<file path="config.mk">
export PLATFORM = ihp-sg13g2
export DESIGN_NAME = cmd_serializer
export DESIGN_NICKNAME = d
export VERILOG_FILES = /design/src/rtl/cmd_serializer.sv
export SDC_FILE = /design/constraint.sdc
export NUM_CORES = 1
export LEC_CHECK = 0
export ABC_AREA = 1
export ABC_CLOCK_PERIOD_IN_PS = 900
export BUFFER_PORTS_ARGS = -buffer_cell sg13g2_buf_1
export CAP_MARGIN = 20
export CELL_PAD_IN_SITES_DETAIL_PLACEMENT = 1
export CELL_PAD_IN_SITES_GLOBAL_PLACEMENT = 2
export CORE_MARGIN = 20
export CORE_UTILIZATION = 33
export CTS_CLUSTER_DIAMETER = 40
export CTS_CLUSTER_SIZE = 6
export DETAILED_ROUTE_END_ITERATION = 10
export GPL_ROUTABILITY_DRIVEN = 0
export GPL_TIMING_DRIVEN = 0
export HOLD_SLACK_MARGIN = 0.02
export PLACE_DENSITY = 0.84
export RECOVER_POWER = 100
export SLEW_MARGIN = 30
export SYNTH_ARGS = -nofsm -noshare
export SYNTH_HDL_FRONTEND = slang
export SYNTH_SLANG_ARGS = --single-unit
</file>
<file path="constraint.sdc">
create_clock -name clk -period 0.9 [get_ports clk]
set_input_delay 0.18 -clock clk [delete_from_list [all_inputs] [get_ports clk]]
set_output_delay 0.18 -clock clk [all_outputs]
set_load 0.005 [all_outputs]
</file>
<file path="src/rtl/cmd_serializer.sv">
`default_nettype none
// ============================================================================
// Module  : cmd_serializer
// Purpose : SD CMD-line transmitter; frames index + argument, appends CRC7 and
//           shifts the 48-bit frame out MSB-first followed by Ncc trailer bits.
// Rev     : 1.0  initial release
// ============================================================================
module cmd_serializer #(
  parameter int unsigned POST_BITS  = 8,
  parameter bit          IDLE_LEVEL = 1'b1
) (
  input  logic        clk,
  input  logic        reset,
  input  logic        start,
  input  logic [5:0]  cmd_index,
  input  logic [31:0] cmd_arg,
  output logic        cmd_out,
  output logic        cmd_oe,
  output logic        busy,
  output logic        done,
  output logic [6:0]  crc_out
);

  typedef enum logic [1:0] {
    ST_IDLE  = 2'd0,
    ST_SHIFT = 2'd1,
    ST_TRAIL = 2'd2
  } state_t;

  localparam logic [5:0] C_LAST_BIT = 6'd47;
  localparam logic [5:0] C_POST     = 6'(POST_BITS);
  localparam logic [6:0] C_CRC_POLY = 7'h09;

  state_t      state_q, state_d;
  logic [5:0]  cnt_q, cnt_d;
  logic [39:0] sr_q, sr_d;
  logic [6:0]  crc_q, crc_d;
  logic [6:0]  crc_out_q, crc_out_d;
  logic        cmd_out_q, cmd_out_d;
  logic        cmd_oe_q, cmd_oe_d;
  logic        busy_q, busy_d;
  logic        done_q, done_d;

  logic [2:0]  crc_idx;
  logic        crc_fb;

  // Frame bits 7..1 carry CRC bits 6..0, so the CRC index is counter-1.
  assign crc_idx = cnt_q[2:0] - 3'd1;
  assign crc_fb  = sr_q[39] ^ crc_q[6];

  always_comb begin
    state_d   = state_q;
    cnt_d     = cnt_q;
    sr_d      = sr_q;
    crc_d     = crc_q;
    crc_out_d = crc_out_q;
    cmd_out_d = IDLE_LEVEL;
    cmd_oe_d  = 1'b0;
    busy_d    = 1'b0;
    done_d    = 1'b0;

    case (state_q)
      ST_IDLE: begin
        if (start) begin
          sr_d    = {1'b0, 1'b1, cmd_index, cmd_arg};
          crc_d   = 7'd0;
          cnt_d   = C_LAST_BIT;
          busy_d  = 1'b1;
          state_d = ST_SHIFT;
        end
      end

      ST_SHIFT: begin
        cmd_oe_d = 1'b1;
        busy_d   = 1'b1;
        if (cnt_q >= 6'd8) begin
          cmd_out_d = sr_q[39];
          sr_d      = {sr_q[38:0], 1'b0};
          crc_d     = {crc_q[5:0], 1'b0} ^ (crc_fb ? C_CRC_POLY : 7'd0);
        end else if (cnt_q != 6'd0) begin
          cmd_out_d = crc_q[crc_idx];
        end else begin
          cmd_out_d = 1'b1;
        end
        // With no trailer the TRAIL visit only produces the done cycle.
        if (cnt_q == 6'd0) begin
          cnt_d   = C_POST;
          state_d = ST_TRAIL;
        end else begin
          cnt_d = cnt_q - 6'd1;
        end
      end

      ST_TRAIL: begin
        if (cnt_q == 6'd0) begin
          done_d    = 1'b1;
          crc_out_d = crc_q;
          state_d   = ST_IDLE;
        end else begin
          cmd_out_d = 1'b1;
          cmd_oe_d  = 1'b1;
          busy_d    = 1'b1;
          cnt_d     = cnt_q - 6'd1;
        end
      end

      default: state_d = ST_IDLE;
    endcase
  end

  always_ff @(posedge clk or negedge reset) begin
    if (!reset) begin
      state_q   <= ST_IDLE;
      cnt_q     <= 6'd0;
      sr_q      <= 40'd0;
      crc_q     <= 7'd0;
      crc_out_q <= 7'd0;
      cmd_out_q <= IDLE_LEVEL;
      cmd_oe_q  <= 1'b0;
      busy_q    <= 1'b0;
      done_q    <= 1'b0;
    end else begin
      state_q   <= state_d;
      cnt_q     <= cnt_d;
      sr_q      <= sr_d;
      crc_q     <= crc_d;
      crc_out_q <= crc_out_d;
      cmd_out_q <= cmd_out_d;
      cmd_oe_q  <= cmd_oe_d;
      busy_q    <= busy_d;
      done_q    <= done_d;
    end
  end

  assign cmd_out = cmd_out_q;
  assign cmd_oe  = cmd_oe_q;
  assign busy    = busy_q;
  assign done    = done_q;
  assign crc_out = crc_out_q;

endmodule
`default_nettype wire

</file>
==> impl_metrics.env, run 1 <==
export IMPL_final_min_period_over_clock_period_pct=122
export IMPL_max_fanout_violation_count=1
export IMPL_final_number_of_max_transition_violations=0
export IMPL_core_area_sq_mm=0.0171
export IMPL_worst_slew_margin_rel_pct=89.7
export IMPL_postCtsHoldBufs=0
export IMPL_ios=52
export IMPL_synth_warning_count=1
export IMPL_routed_wire_length_per_instance_um=24.6
export IMPL_worstSetupStartpointType="flop"
export IMPL_core_rowCount=34
export IMPL_fmax_mhz=910
export IMPL_power_sequential_fraction_pct=42.8
export IMPL_cts_root_buffer="sg13g2_buf_4"
export IMPL_final_nets=553
export IMPL_remaining_global_route_overflow=0
export IMPL_final_hold_viol_count=0
export IMPL_cpLargestDelayFamily="buffers and inverters"
export IMPL_chain_of_cells_forming_the_critical_path="inv_2 > nor2_2 > buf_8 > nand2_2 > nand2_2 > buf_8 > buf_16 > buf_8 > buf_16 > nand2_1 > o21ai_1"
export IMPL_post_place_cells=466
export IMPL_crit_path_max_fanout=8
export IMPL_area_enclosed_by_the_die_boundary_sq_mm=0.0303
export IMPL_worst_setup_path_type="flop to flop"
export IMPL_global_route_wire_length_before_repair_mm=20.3
export IMPL_min_path_type="input port to flop"
export IMPL_antenna_diode_count=0
export IMPL_die_y_um=174
export IMPL_rsz0062_at_grt="true"
export IMPL_switchingPower_uw=4080
export IMPL_cpPeakStageDelay_ns=0.20
export IMPL_timing_final_ws_setup_ns=-0.199
export IMPL_drt_vias_per_instance=5.48
export IMPL_status="complete, but fails checks"
export IMPL_cts_sinks=66
export IMPL_power_leakage_uw=0.587
export IMPL_final_area_sq_mm=0.00787
export IMPL_port_buffer_count=51
export IMPL_syn_to_final_growth_pct=32.7
export IMPL_worst_endpoint_arrival_ns=1.29
export IMPL_firstDrtPassIters=4
export IMPL_cts_htree_levels=4
export IMPL_tritoncts="built"
export IMPL_tap_cells=0
export IMPL_synthesis_instances=385
export IMPL_floorplan_initialDensity_pct=34.6
export IMPL_power_combinational_fraction_pct=41.3
export IMPL_worstPathRequired_ns=1.09
export IMPL_ir_worst_vdd_v=0.0214
export IMPL_intPower_uw=10300
export IMPL_mappedNetlistArea_sq_mm=0.00593
export IMPL_placement_cell_area_sq_mm=0.00652
export IMPL_dieWidth_um=174
export IMPL_tightest_slew_ns=0.259
export IMPL_vias_in_the_first_global_route=3158
export IMPL_syn_num_nets=426
export IMPL_yosysUniqueCellTypes=21
export IMPL_min_period_ns=1.10
export IMPL_timing_clock_skew_ns=0.00228
export IMPL_final_cell_mix="sg13g2_buf_1 (85), sg13g2_inv_1 (66), sg13g2_dfrbpq_1 (59)"
export IMPL_switching_share_pct=28.4
export IMPL_syn_area_per_cell_sq_um=15.4
export IMPL_vias=2873
export IMPL_failed_checks="max-fanout violations, negative setup slack"
export IMPL_initial_antenna_violation_count=0
export IMPL_final_instance_count_excl_fill=524
export IMPL_setup_violations=65
export IMPL_critPathSlowestCell="sg13g2_dfrbpq_2"
export IMPL_ys_ff_latch=66
export IMPL_cellPowerDensity_mw_per_mm2=1830
export IMPL_endpoint_kind="flop"
export IMPL_cp_buffers_inverters=6
export IMPL_postRouteWirelength_mm=12.9
export IMPL_hpwl_mm=9.05
export IMPL_sequential_fraction_of_the_synthesis_area_pct=54.5
export IMPL_drcViolationCount=0
export IMPL_critPathMostFrequentCell="sg13g2_buf_8"
export IMPL_final_layout_size_suffix_gt1_share_pct=20.2
export IMPL_global_route_usage_total_pct=5.90
export IMPL_relative_contribution_of_the_clock_network_to_total_power_pct=15.9
export IMPL_cts_clk_slew_worst_paths_ns=0.03
export IMPL_worstSkewPairLatency_ns=0.34
export IMPL_antenna_left=0
export IMPL_drt_iter0_drc=117
export IMPL_max_root_sink_buffers=2
export IMPL_mostFrequentLayoutCell="sg13g2_buf_1"
export IMPL_max_cap_violations=0
export IMPL_largest_net_degree_at_the_start_of_global_routing=17
export IMPL_cts_buffers=17
## worst reg2reg max path, delay by kind of cell (launching register included)
kind / cells / stage delay, ns
buffers and inverters: 6 / 0.45
AND/OR/NAND/NOR: 4 / 0.24
flip-flops: 1 / 0.20
AO/OA/AOI/OAI: 1 / 0.06
## timing repair
item	4_1_cts	5_1_grt
setup endpoints to repair	74	74
setup buffers	32	7
resized for setup	87	21
pin swaps	12	5
endpoints found under the hold margin	0	0
cloned	0	0
## cell type report
type | count | area (sq um)
clock buffers | 17 | 392
clock inverters | 14 | 76.2
fillers | 1189 | 9280
repair buffers | 108 | 1280
plain buffers | 19 | 374
inverters | 58 | 334
multi-input cells | 242 | 2160
flip-flops and latches | 66 | 3250
## power by group through the flow
stage | combinational [uW] | sequential, uW | clock [uW]
after detailed placement | 4280 | 6180 | 0
after CTS | 5710 | 6160 | 2310
final | 5940 | 6160 | 2290
after global routing | 6580 | 6230 | 2460
after floorplan | 3180 | 6090 | 0
after global placement | 3950 | 6190 | 0
## per-stage QoR
stage	worst slack (ns)	TNS (ns)	util, %	power [uW]	hold slack [ns]
floorplan	-0.00241	-0.00251	-	9280	0.266
global placement	-1.18	-83.30	36.7	10100	0.278
detailed placement	-0.684	-37.30	38.0	10500	0.289
CTS	-0.159	-6.53	45.2	14200	0.0527
global route	-0.286	-13.13	45.9	15300	0.0546
finish	-0.199	-7.30	45.9	14400	0.0640
## cells in the mapped netlist
master | number | area (sq um)
sg13g2_nor3_1 | 2 | 18.1
sg13g2_a22oi_1 | 4 | 43.4
sg13g2_nand3_1 | 4 | 36.3
sg13g2_nand2_1 | 59 | 428
sg13g2_nand2_2 | 4 | 43.5
sg13g2_nor2_1 | 54 | 392
sg13g2_nand2b_1 | 4 | 36.3
sg13g2_buf_2 | 3 | 27.2
sg13g2_o21ai_1 | 54 | 490
sg13g2_dfrbpq_1 | 66 | 3230
sg13g2_a21oi_1 | 46 | 417
sg13g2_nor3_2 | 2 | 32.7
sg13g2_nor2b_1 | 1 | 9.07
sg13g2_buf_1 | 5 | 36.3
sg13g2_xnor2_1 | 3 | 43.5
sg13g2_inv_2 | 2 | 14.5
sg13g2_inv_1 | 56 | 305
sg13g2_nand3b_1 | 1 | 12.7
sg13g2_xor2_1 | 2 | 29.0
sg13g2_buf_8 | 11 | 259
sg13g2_nor2_2 | 2 | 21.8
## flip-flops by register name, indices dropped and copies added, names as in the netlist
register	count
sr_q	40
cmd_out	1
busy	1
crc_out	7
crc_q	7
cnt_q	6
cmd_oe	1
state_q	2
done	1
## final timing paths
path	from	endpoint	slack (ns)	cells past startpoint
max	state_q[0]	sr_q[36]	-0.20	11
min	cmd_arg[0]	sr_q[0]	0.06	3
max reg2reg	state_q[0]	sr_q[36]	-0.20	11
min reg2reg	sr_q[25]	sr_q[25]	0.30	2
max in group asynchronous	reset	sr_q[6]	0.12	5
min in group asynchronous	reset	sr_q[35]	0.29	3
## cell families (layout without fill, tap and decap cells)
group	count (synthesis)	in the layout	share of synthesized area (%)
AO/OA/AOI/OAI	104	104	16.0
XOR/XNOR	5	5	1.22
buffers and inverters	77	216	10.8
flip-flops	66	66	54.5
AND/OR/NAND/NOR	133	133	17.4
## layer usage
| metal | part of all wire, % | wire [um] | track usage, % |
|---|---|---|---|
| Metal5 | 0 | 0 | 0 |
| Metal4 | 0.13 | 17 | 0 |
| Metal2 | 57 | 7360 | 15.3 |
| Metal3 | 43 | 5490 | 9.00 |
Power figures use the tool's default switching activity.
==> run 2, diff against run 1 <==
ABC_CLOCK_PERIOD_IN_PS = 1310   (was 900)
CORE_UTILIZATION = 40   (was 33)
PLACE_DENSITY = 0.94   (was 0.84)
RECOVER_POWER = 50   (was 100)
clock period = 1.31 ns   (was 0.9 ns; I/O delays follow)
==> impl_metrics.env, run 2 (synthesis gave the netlist of run 1 again) <==
export IMPL_status="complete, but fails checks"
export IMPL_failed_checks="max-fanout violations"
export IMPL_regMostFlops="sr_q"
export IMPL_max_cap_violations=0
export IMPL_cts_htree_levels=4
export IMPL_timing_clock_skew_ns=0.00765
export IMPL_crit_path_max_fanout=8
export IMPL_placement_cell_area_sq_mm=0.00652
export IMPL_cts_clk_slew_worst_paths_ns=0.03
export IMPL_dieWidth_um=162
export IMPL_worst_slew_margin_rel_pct=89.9
export IMPL_postRouteWirelength_mm=12.3
export IMPL_final_number_of_max_transition_violations=0
export IMPL_area_enclosed_by_the_die_boundary_sq_mm=0.0262
export IMPL_cellPowerDensity_mw_per_mm2=1250
export IMPL_chain_of_cells_forming_the_critical_path="inv_2 > nor2_2 > buf_8 > buf_2 > buf_2 > buf_2 > buf_2 > a21oi_1 > nand2_1 > o21ai_1"
export IMPL_rsz0062_at_grt="false"
export IMPL_antenna_diode_count=0
export IMPL_endpoint_kind="flop"
export IMPL_worstSetupStartpointType="flop"
export IMPL_final_cell_mix="sg13g2_buf_1 (84), sg13g2_inv_1 (70), sg13g2_dfrbpq_1 (64)"
export IMPL_timing_final_ws_setup_ns=0.118
export IMPL_global_route_wire_length_before_repair_mm=19.9
export IMPL_final_instance_count_excl_fill=510
export IMPL_die_y_um=162
export IMPL_final_area_sq_mm=0.00714
export IMPL_worst_endpoint_arrival_ns=1.40
export IMPL_power_leakage_uw=0.429
export IMPL_final_layout_size_suffix_gt1_share_pct=11.6
export IMPL_syn_to_final_growth_pct=20.4
export IMPL_largest_net_degree_at_the_start_of_global_routing=17
export IMPL_core_area_sq_mm=0.0142
export IMPL_mostFrequentLayoutCell="sg13g2_buf_1"
export IMPL_min_period_ns=1.19
export IMPL_cpPeakStageDelay_ns=0.21
export IMPL_drt_vias_per_instance=5.50
export IMPL_detailedPlace_worstSlack_ns=-0.253
export IMPL_routed_wire_length_per_instance_um=24.0
export IMPL_number_of_flip_flops_in_the_largest_register=40
export IMPL_firstDrtPassIters=4
export IMPL_tritoncts="built"
export IMPL_worstPathRequired_ns=1.52
export IMPL_vias_in_the_first_global_route=3061
export IMPL_final_min_period_over_clock_period_pct=91.0
export IMPL_critPathSlowestCell="sg13g2_dfrbpq_1"
export IMPL_route_metal4_wl_um=136
export IMPL_final_nets=539
export IMPL_port_buffer_count=51
export IMPL_detailroute_wirelength_metal3_mm=5.15
export IMPL_critPathMostFrequentCell="sg13g2_buf_2"
export IMPL_ir_worst_vdd_v=0.0157
export IMPL_tightest_slew_ns=0.253
export IMPL_cts_root_buffer="sg13g2_buf_4"
export IMPL_vias=2805
export IMPL_fmax_mhz=839
export IMPL_tap_cells=0
export IMPL_initial_antenna_violation_count=0
export IMPL_setup_violations=0
export IMPL_global_route_usage_total_pct=6.74
export IMPL_drcViolationCount=0
export IMPL_worst_setup_path_type="flop to flop"
export IMPL_floorplan_initialDensity_pct=41.7
export IMPL_antenna_left=0
export IMPL_worstSkewPairLatency_ns=0.33
export IMPL_routedLengthmetal2_mm=6.97
export IMPL_drt_iter0_drc=110
export IMPL_min_path_type="input port to flop"
export IMPL_max_root_sink_buffers=2
export IMPL_cts_buffers=17
export IMPL_final_hold_viol_count=0
export IMPL_ios=52
export IMPL_max_fanout_violation_count=1
export IMPL_post_place_cells=466
export IMPL_cts_sinks=66
export IMPL_remaining_global_route_overflow=0
export IMPL_core_rowCount=31
export IMPL_timing_setup_tns_ns=0
export IMPL_hpwl_mm=9.15
run 2: worst paths after layout:
| path | start | to | slack [ns] | depth (start not counted) |
|---|---|---|---|---|
| min reg2reg | crc_q[0] | crc_q[1] | 0.29 | 2 |
| max reg2reg | state_q[0] | sr_q[11] | 0.12 | 10 |
| max | state_q[0] | sr_q[11] | 0.12 | 10 |
| max in group asynchronous | reset | crc_out[3] | 0.44 | 5 |
| min in group asynchronous | reset | sr_q[4] | 0.26 | 2 |
| min | cmd_arg[0] | sr_q[0] | 0.12 | 3 |
run 2: layout make-up:
cell class | instances | area [sq um]
fillers | 1013 | 7090
clock buffers | 17 | 392
multi-input cells | 242 | 2060
inverters | 58 | 319
clock inverters | 14 | 76.2
plain buffers | 19 | 323
flip-flops and latches | 66 | 3240
repair buffers | 94 | 735
run 2: through the flow:
stage | utilization [%] | power, uW | hold slack, ns
6_report | 50.2 | 8900 | 0.123
3_5_place_dp | 45.8 | 7210 | 0.281
5_1_grt | 50.2 | 9470 | 0.117
3_3_place_gp | 44.3 | 6930 | 0.277
4_1_cts | 49.3 | 8830 | 0.115
2_1_floorplan | - | 6370 | 0.266
run 2: what timing repair did:
action                     4_1_cts  5_1_grt
gates resized for setup         10       12
setup endpoints to repair       41       40
setup buffers                    1       12
pin swaps                        1        6
hold buffers                     0        0
run 2: routing by layer:
metal / vias up / global-route usage, % / part of all wire, %
Metal1: 1521 / - / -
Metal2: 1257 / 17.9 / 57
Metal3: 27 / 9.99 / 42
Metal4: 0 / 0 / 1.1
Metal5: - / 0 / 0
run 2: power by group:
group	internal [uW]	total (uW)	switching, uW
logic	1370	3110	1750
clock network	951	1550	603
registers	4000	4230	233
run 2: worst max-delay path, delay by kind of cell, from the launching register on:
kind,cells,cell delay [ns]
buffers and inverters,6,0.61
flip-flops,1,0.21
AO/OA/AOI/OAI,2,0.13
AND/OR/NAND/NOR,2,0.11
==> run 3, diff against run 2 <==
BUFFER_PORTS_ARGS = default   (was -buffer_cell sg13g2_buf_1)
CORE_UTILIZATION = 43   (was 40)
DONT_BUFFER_PORTS = 1   (was default)
PLACE_DENSITY = 0.93   (was 0.94)
==> impl_metrics.env, run 3 (synthesis gave the netlist of run 1 again) <==
export IMPL_min_period_ns=1.17
export IMPL_worstSkewPairLatency_ns=0.33
export IMPL_max_cap_violations=0
export IMPL_power_leakage_uw=0.412
export IMPL_firstDrtPassIters=4
export IMPL_final_nets=468
export IMPL_cts_htree_levels=4
export IMPL_rsz0062_at_grt="false"
export IMPL_final_cell_mix="sg13g2_inv_1 (70), sg13g2_dfrbpq_1 (66), sg13g2_nand2_1 (58)"
export IMPL_cts_buffers=17
export IMPL_cellPowerDensity_mw_per_mm2=1330
export IMPL_antenna_left=0
export IMPL_drt_vias_per_instance=5.80
export IMPL_number_of_flip_flops_in_the_largest_register=40
export IMPL_fin_util_pct=49.9
export IMPL_remaining_global_route_overflow=0
export IMPL_core_area_sq_mm=0.0133
export IMPL_port_buffer_count=0
export IMPL_final_min_period_over_clock_period_pct=89.4
export IMPL_die_y_um=157
export IMPL_worstPathRequired_ns=1.51
export IMPL_hpwl_mm=8.17
export IMPL_initial_antenna_violation_count=0
export IMPL_final_hold_viol_count=0
export IMPL_max_root_sink_buffers=2
export IMPL_endpoint_kind="flop"
export IMPL_cts_sinks=66
export IMPL_worstSetupStartpointType="flop"
export IMPL_tightest_slew_ns=0.192
export IMPL_regMostFlops="sr_q"
export IMPL_tap_cells=0
export IMPL_final_number_of_max_transition_violations=0
export IMPL_worst_endpoint_arrival_ns=1.37
export IMPL_drt_iter0_drc=96
export IMPL_worst_setup_path_type="flop to flop"
export IMPL_min_path_type="input port to asynchronous set/reset pin"
export IMPL_floorplan_initialDensity_pct=44.6
export IMPL_tritoncts="built"
export IMPL_area_enclosed_by_the_die_boundary_sq_mm=0.0248
export IMPL_antenna_diode_count=0
export IMPL_failed_checks="max-fanout violations"
export IMPL_fmax_mhz=854
export IMPL_global_route_wire_length_before_repair_mm=18.3
export IMPL_core_rowCount=30
export IMPL_vias_in_the_first_global_route=2817
export IMPL_dieWidth_um=157
export IMPL_postRouteWirelength_mm=11.4
export IMPL_cts_root_buffer="sg13g2_buf_4"
export IMPL_final_layout_size_suffix_gt1_share_pct=12.8
export IMPL_worst_slew_margin_rel_pct=92.3
export IMPL_crit_path_max_fanout=8
export IMPL_ir_worst_vdd_v=0.0186
export IMPL_global_route_usage_total_pct=6.66
export IMPL_ios=52
export IMPL_max_fanout_violation_count=1
export IMPL_routed_wire_length_per_instance_um=25.9
export IMPL_syn_to_final_growth_pct=11.7
export IMPL_mostFrequentLayoutCell="sg13g2_inv_1"
export IMPL_total_power_uw=8790
export IMPL_drcViolationCount=0
export IMPL_vias=2546
export IMPL_timing_clock_skew_ns=0.00470
export IMPL_largest_net_degree_at_the_start_of_global_routing=67
export IMPL_cts_clk_slew_worst_paths_ns=0.03
export IMPL_setup_violations=0
export IMPL_status="complete, but fails checks"
-- run 3: changes by cell type in the layout (fill, tap and decap cells not counted), sizes merged --
cell,before,now
buf,130,59
-- run 3: timing repair --
action,in CTS,in global routing
hold buffers,0,0
gates cloned,0,0
setup buffers,1,4
gates resized for setup,9,7
pin swaps,1,2
endpoints found under the setup margin,41,32
-- run 3: routing by layer --
layer | track usage, % | wire (um) | vias to the layer above
Metal5 | 0 | 0 | -
Metal2 | 17.0 | 6420 | 1171
Metal1 | - | - | 1363
Metal4 | 0 | 39 | 0
Metal3 | 10.4 | 4920 | 12
-- run 3: power breakdown --
part | internal (uW) | switching (uW)
logic | 1300 | 1690
clock network | 952 | 609
registers | 4000 | 236
-- run 3: worst paths after layout --
check,endpoint,depth (start not counted),slack (ns),start
setup / recovery,crc_q[0],9,0.14,cnt_q[4]
hold / removal,crc_out[3],0,0.03,reset
setup reg to reg,crc_q[0],9,0.14,cnt_q[4]
hold reg to reg,crc_q[1],2,0.30,crc_q[0]
max in group asynchronous,sr_q[3],0,1.24,reset
min in group clk,state_q[0],2,0.07,start
-- run 3: worst max-delay path, stage by stage, from the launching register on --
cell             delay, ns
sg13g2_dfrbpq_1       0.21
sg13g2_nor3_2         0.14
sg13g2_inv_2          0.06
sg13g2_nand2_2        0.05
sg13g2_nand2_2        0.07
sg13g2_buf_8          0.09
sg13g2_buf_8          0.10
sg13g2_buf_8          0.08
sg13g2_buf_2          0.12
sg13g2_o21ai_1        0.11
-- run 3: per-stage QoR --
stage	setup WS, ns	setup TNS, ns	instances	area, sq um	hold WS (ns)
after floorplan	0.402	0	385	5930	0.266
after global placement	0.224	0	385	5930	0.277
after detailed placement	-0.293	-10.03	403	6060	0.287
after CTS	0.00945	0	435	6560	0.0542
after global routing	0.0160	0	439	6620	0.0311
final	0.138	0	439	6620	0.0323
-- run 3: cell type report --
cell class                      instances  area [sq um]
Buffer                                 19           323
Clock buffer                           17           392
Clock inverter                         14          76.2
Fill cell                             922          6660
Inverter                               58           319
Multi-Input combinational cell        242          2060
Sequential cell                        66          3230
Timing Repair Buffer                   23           221
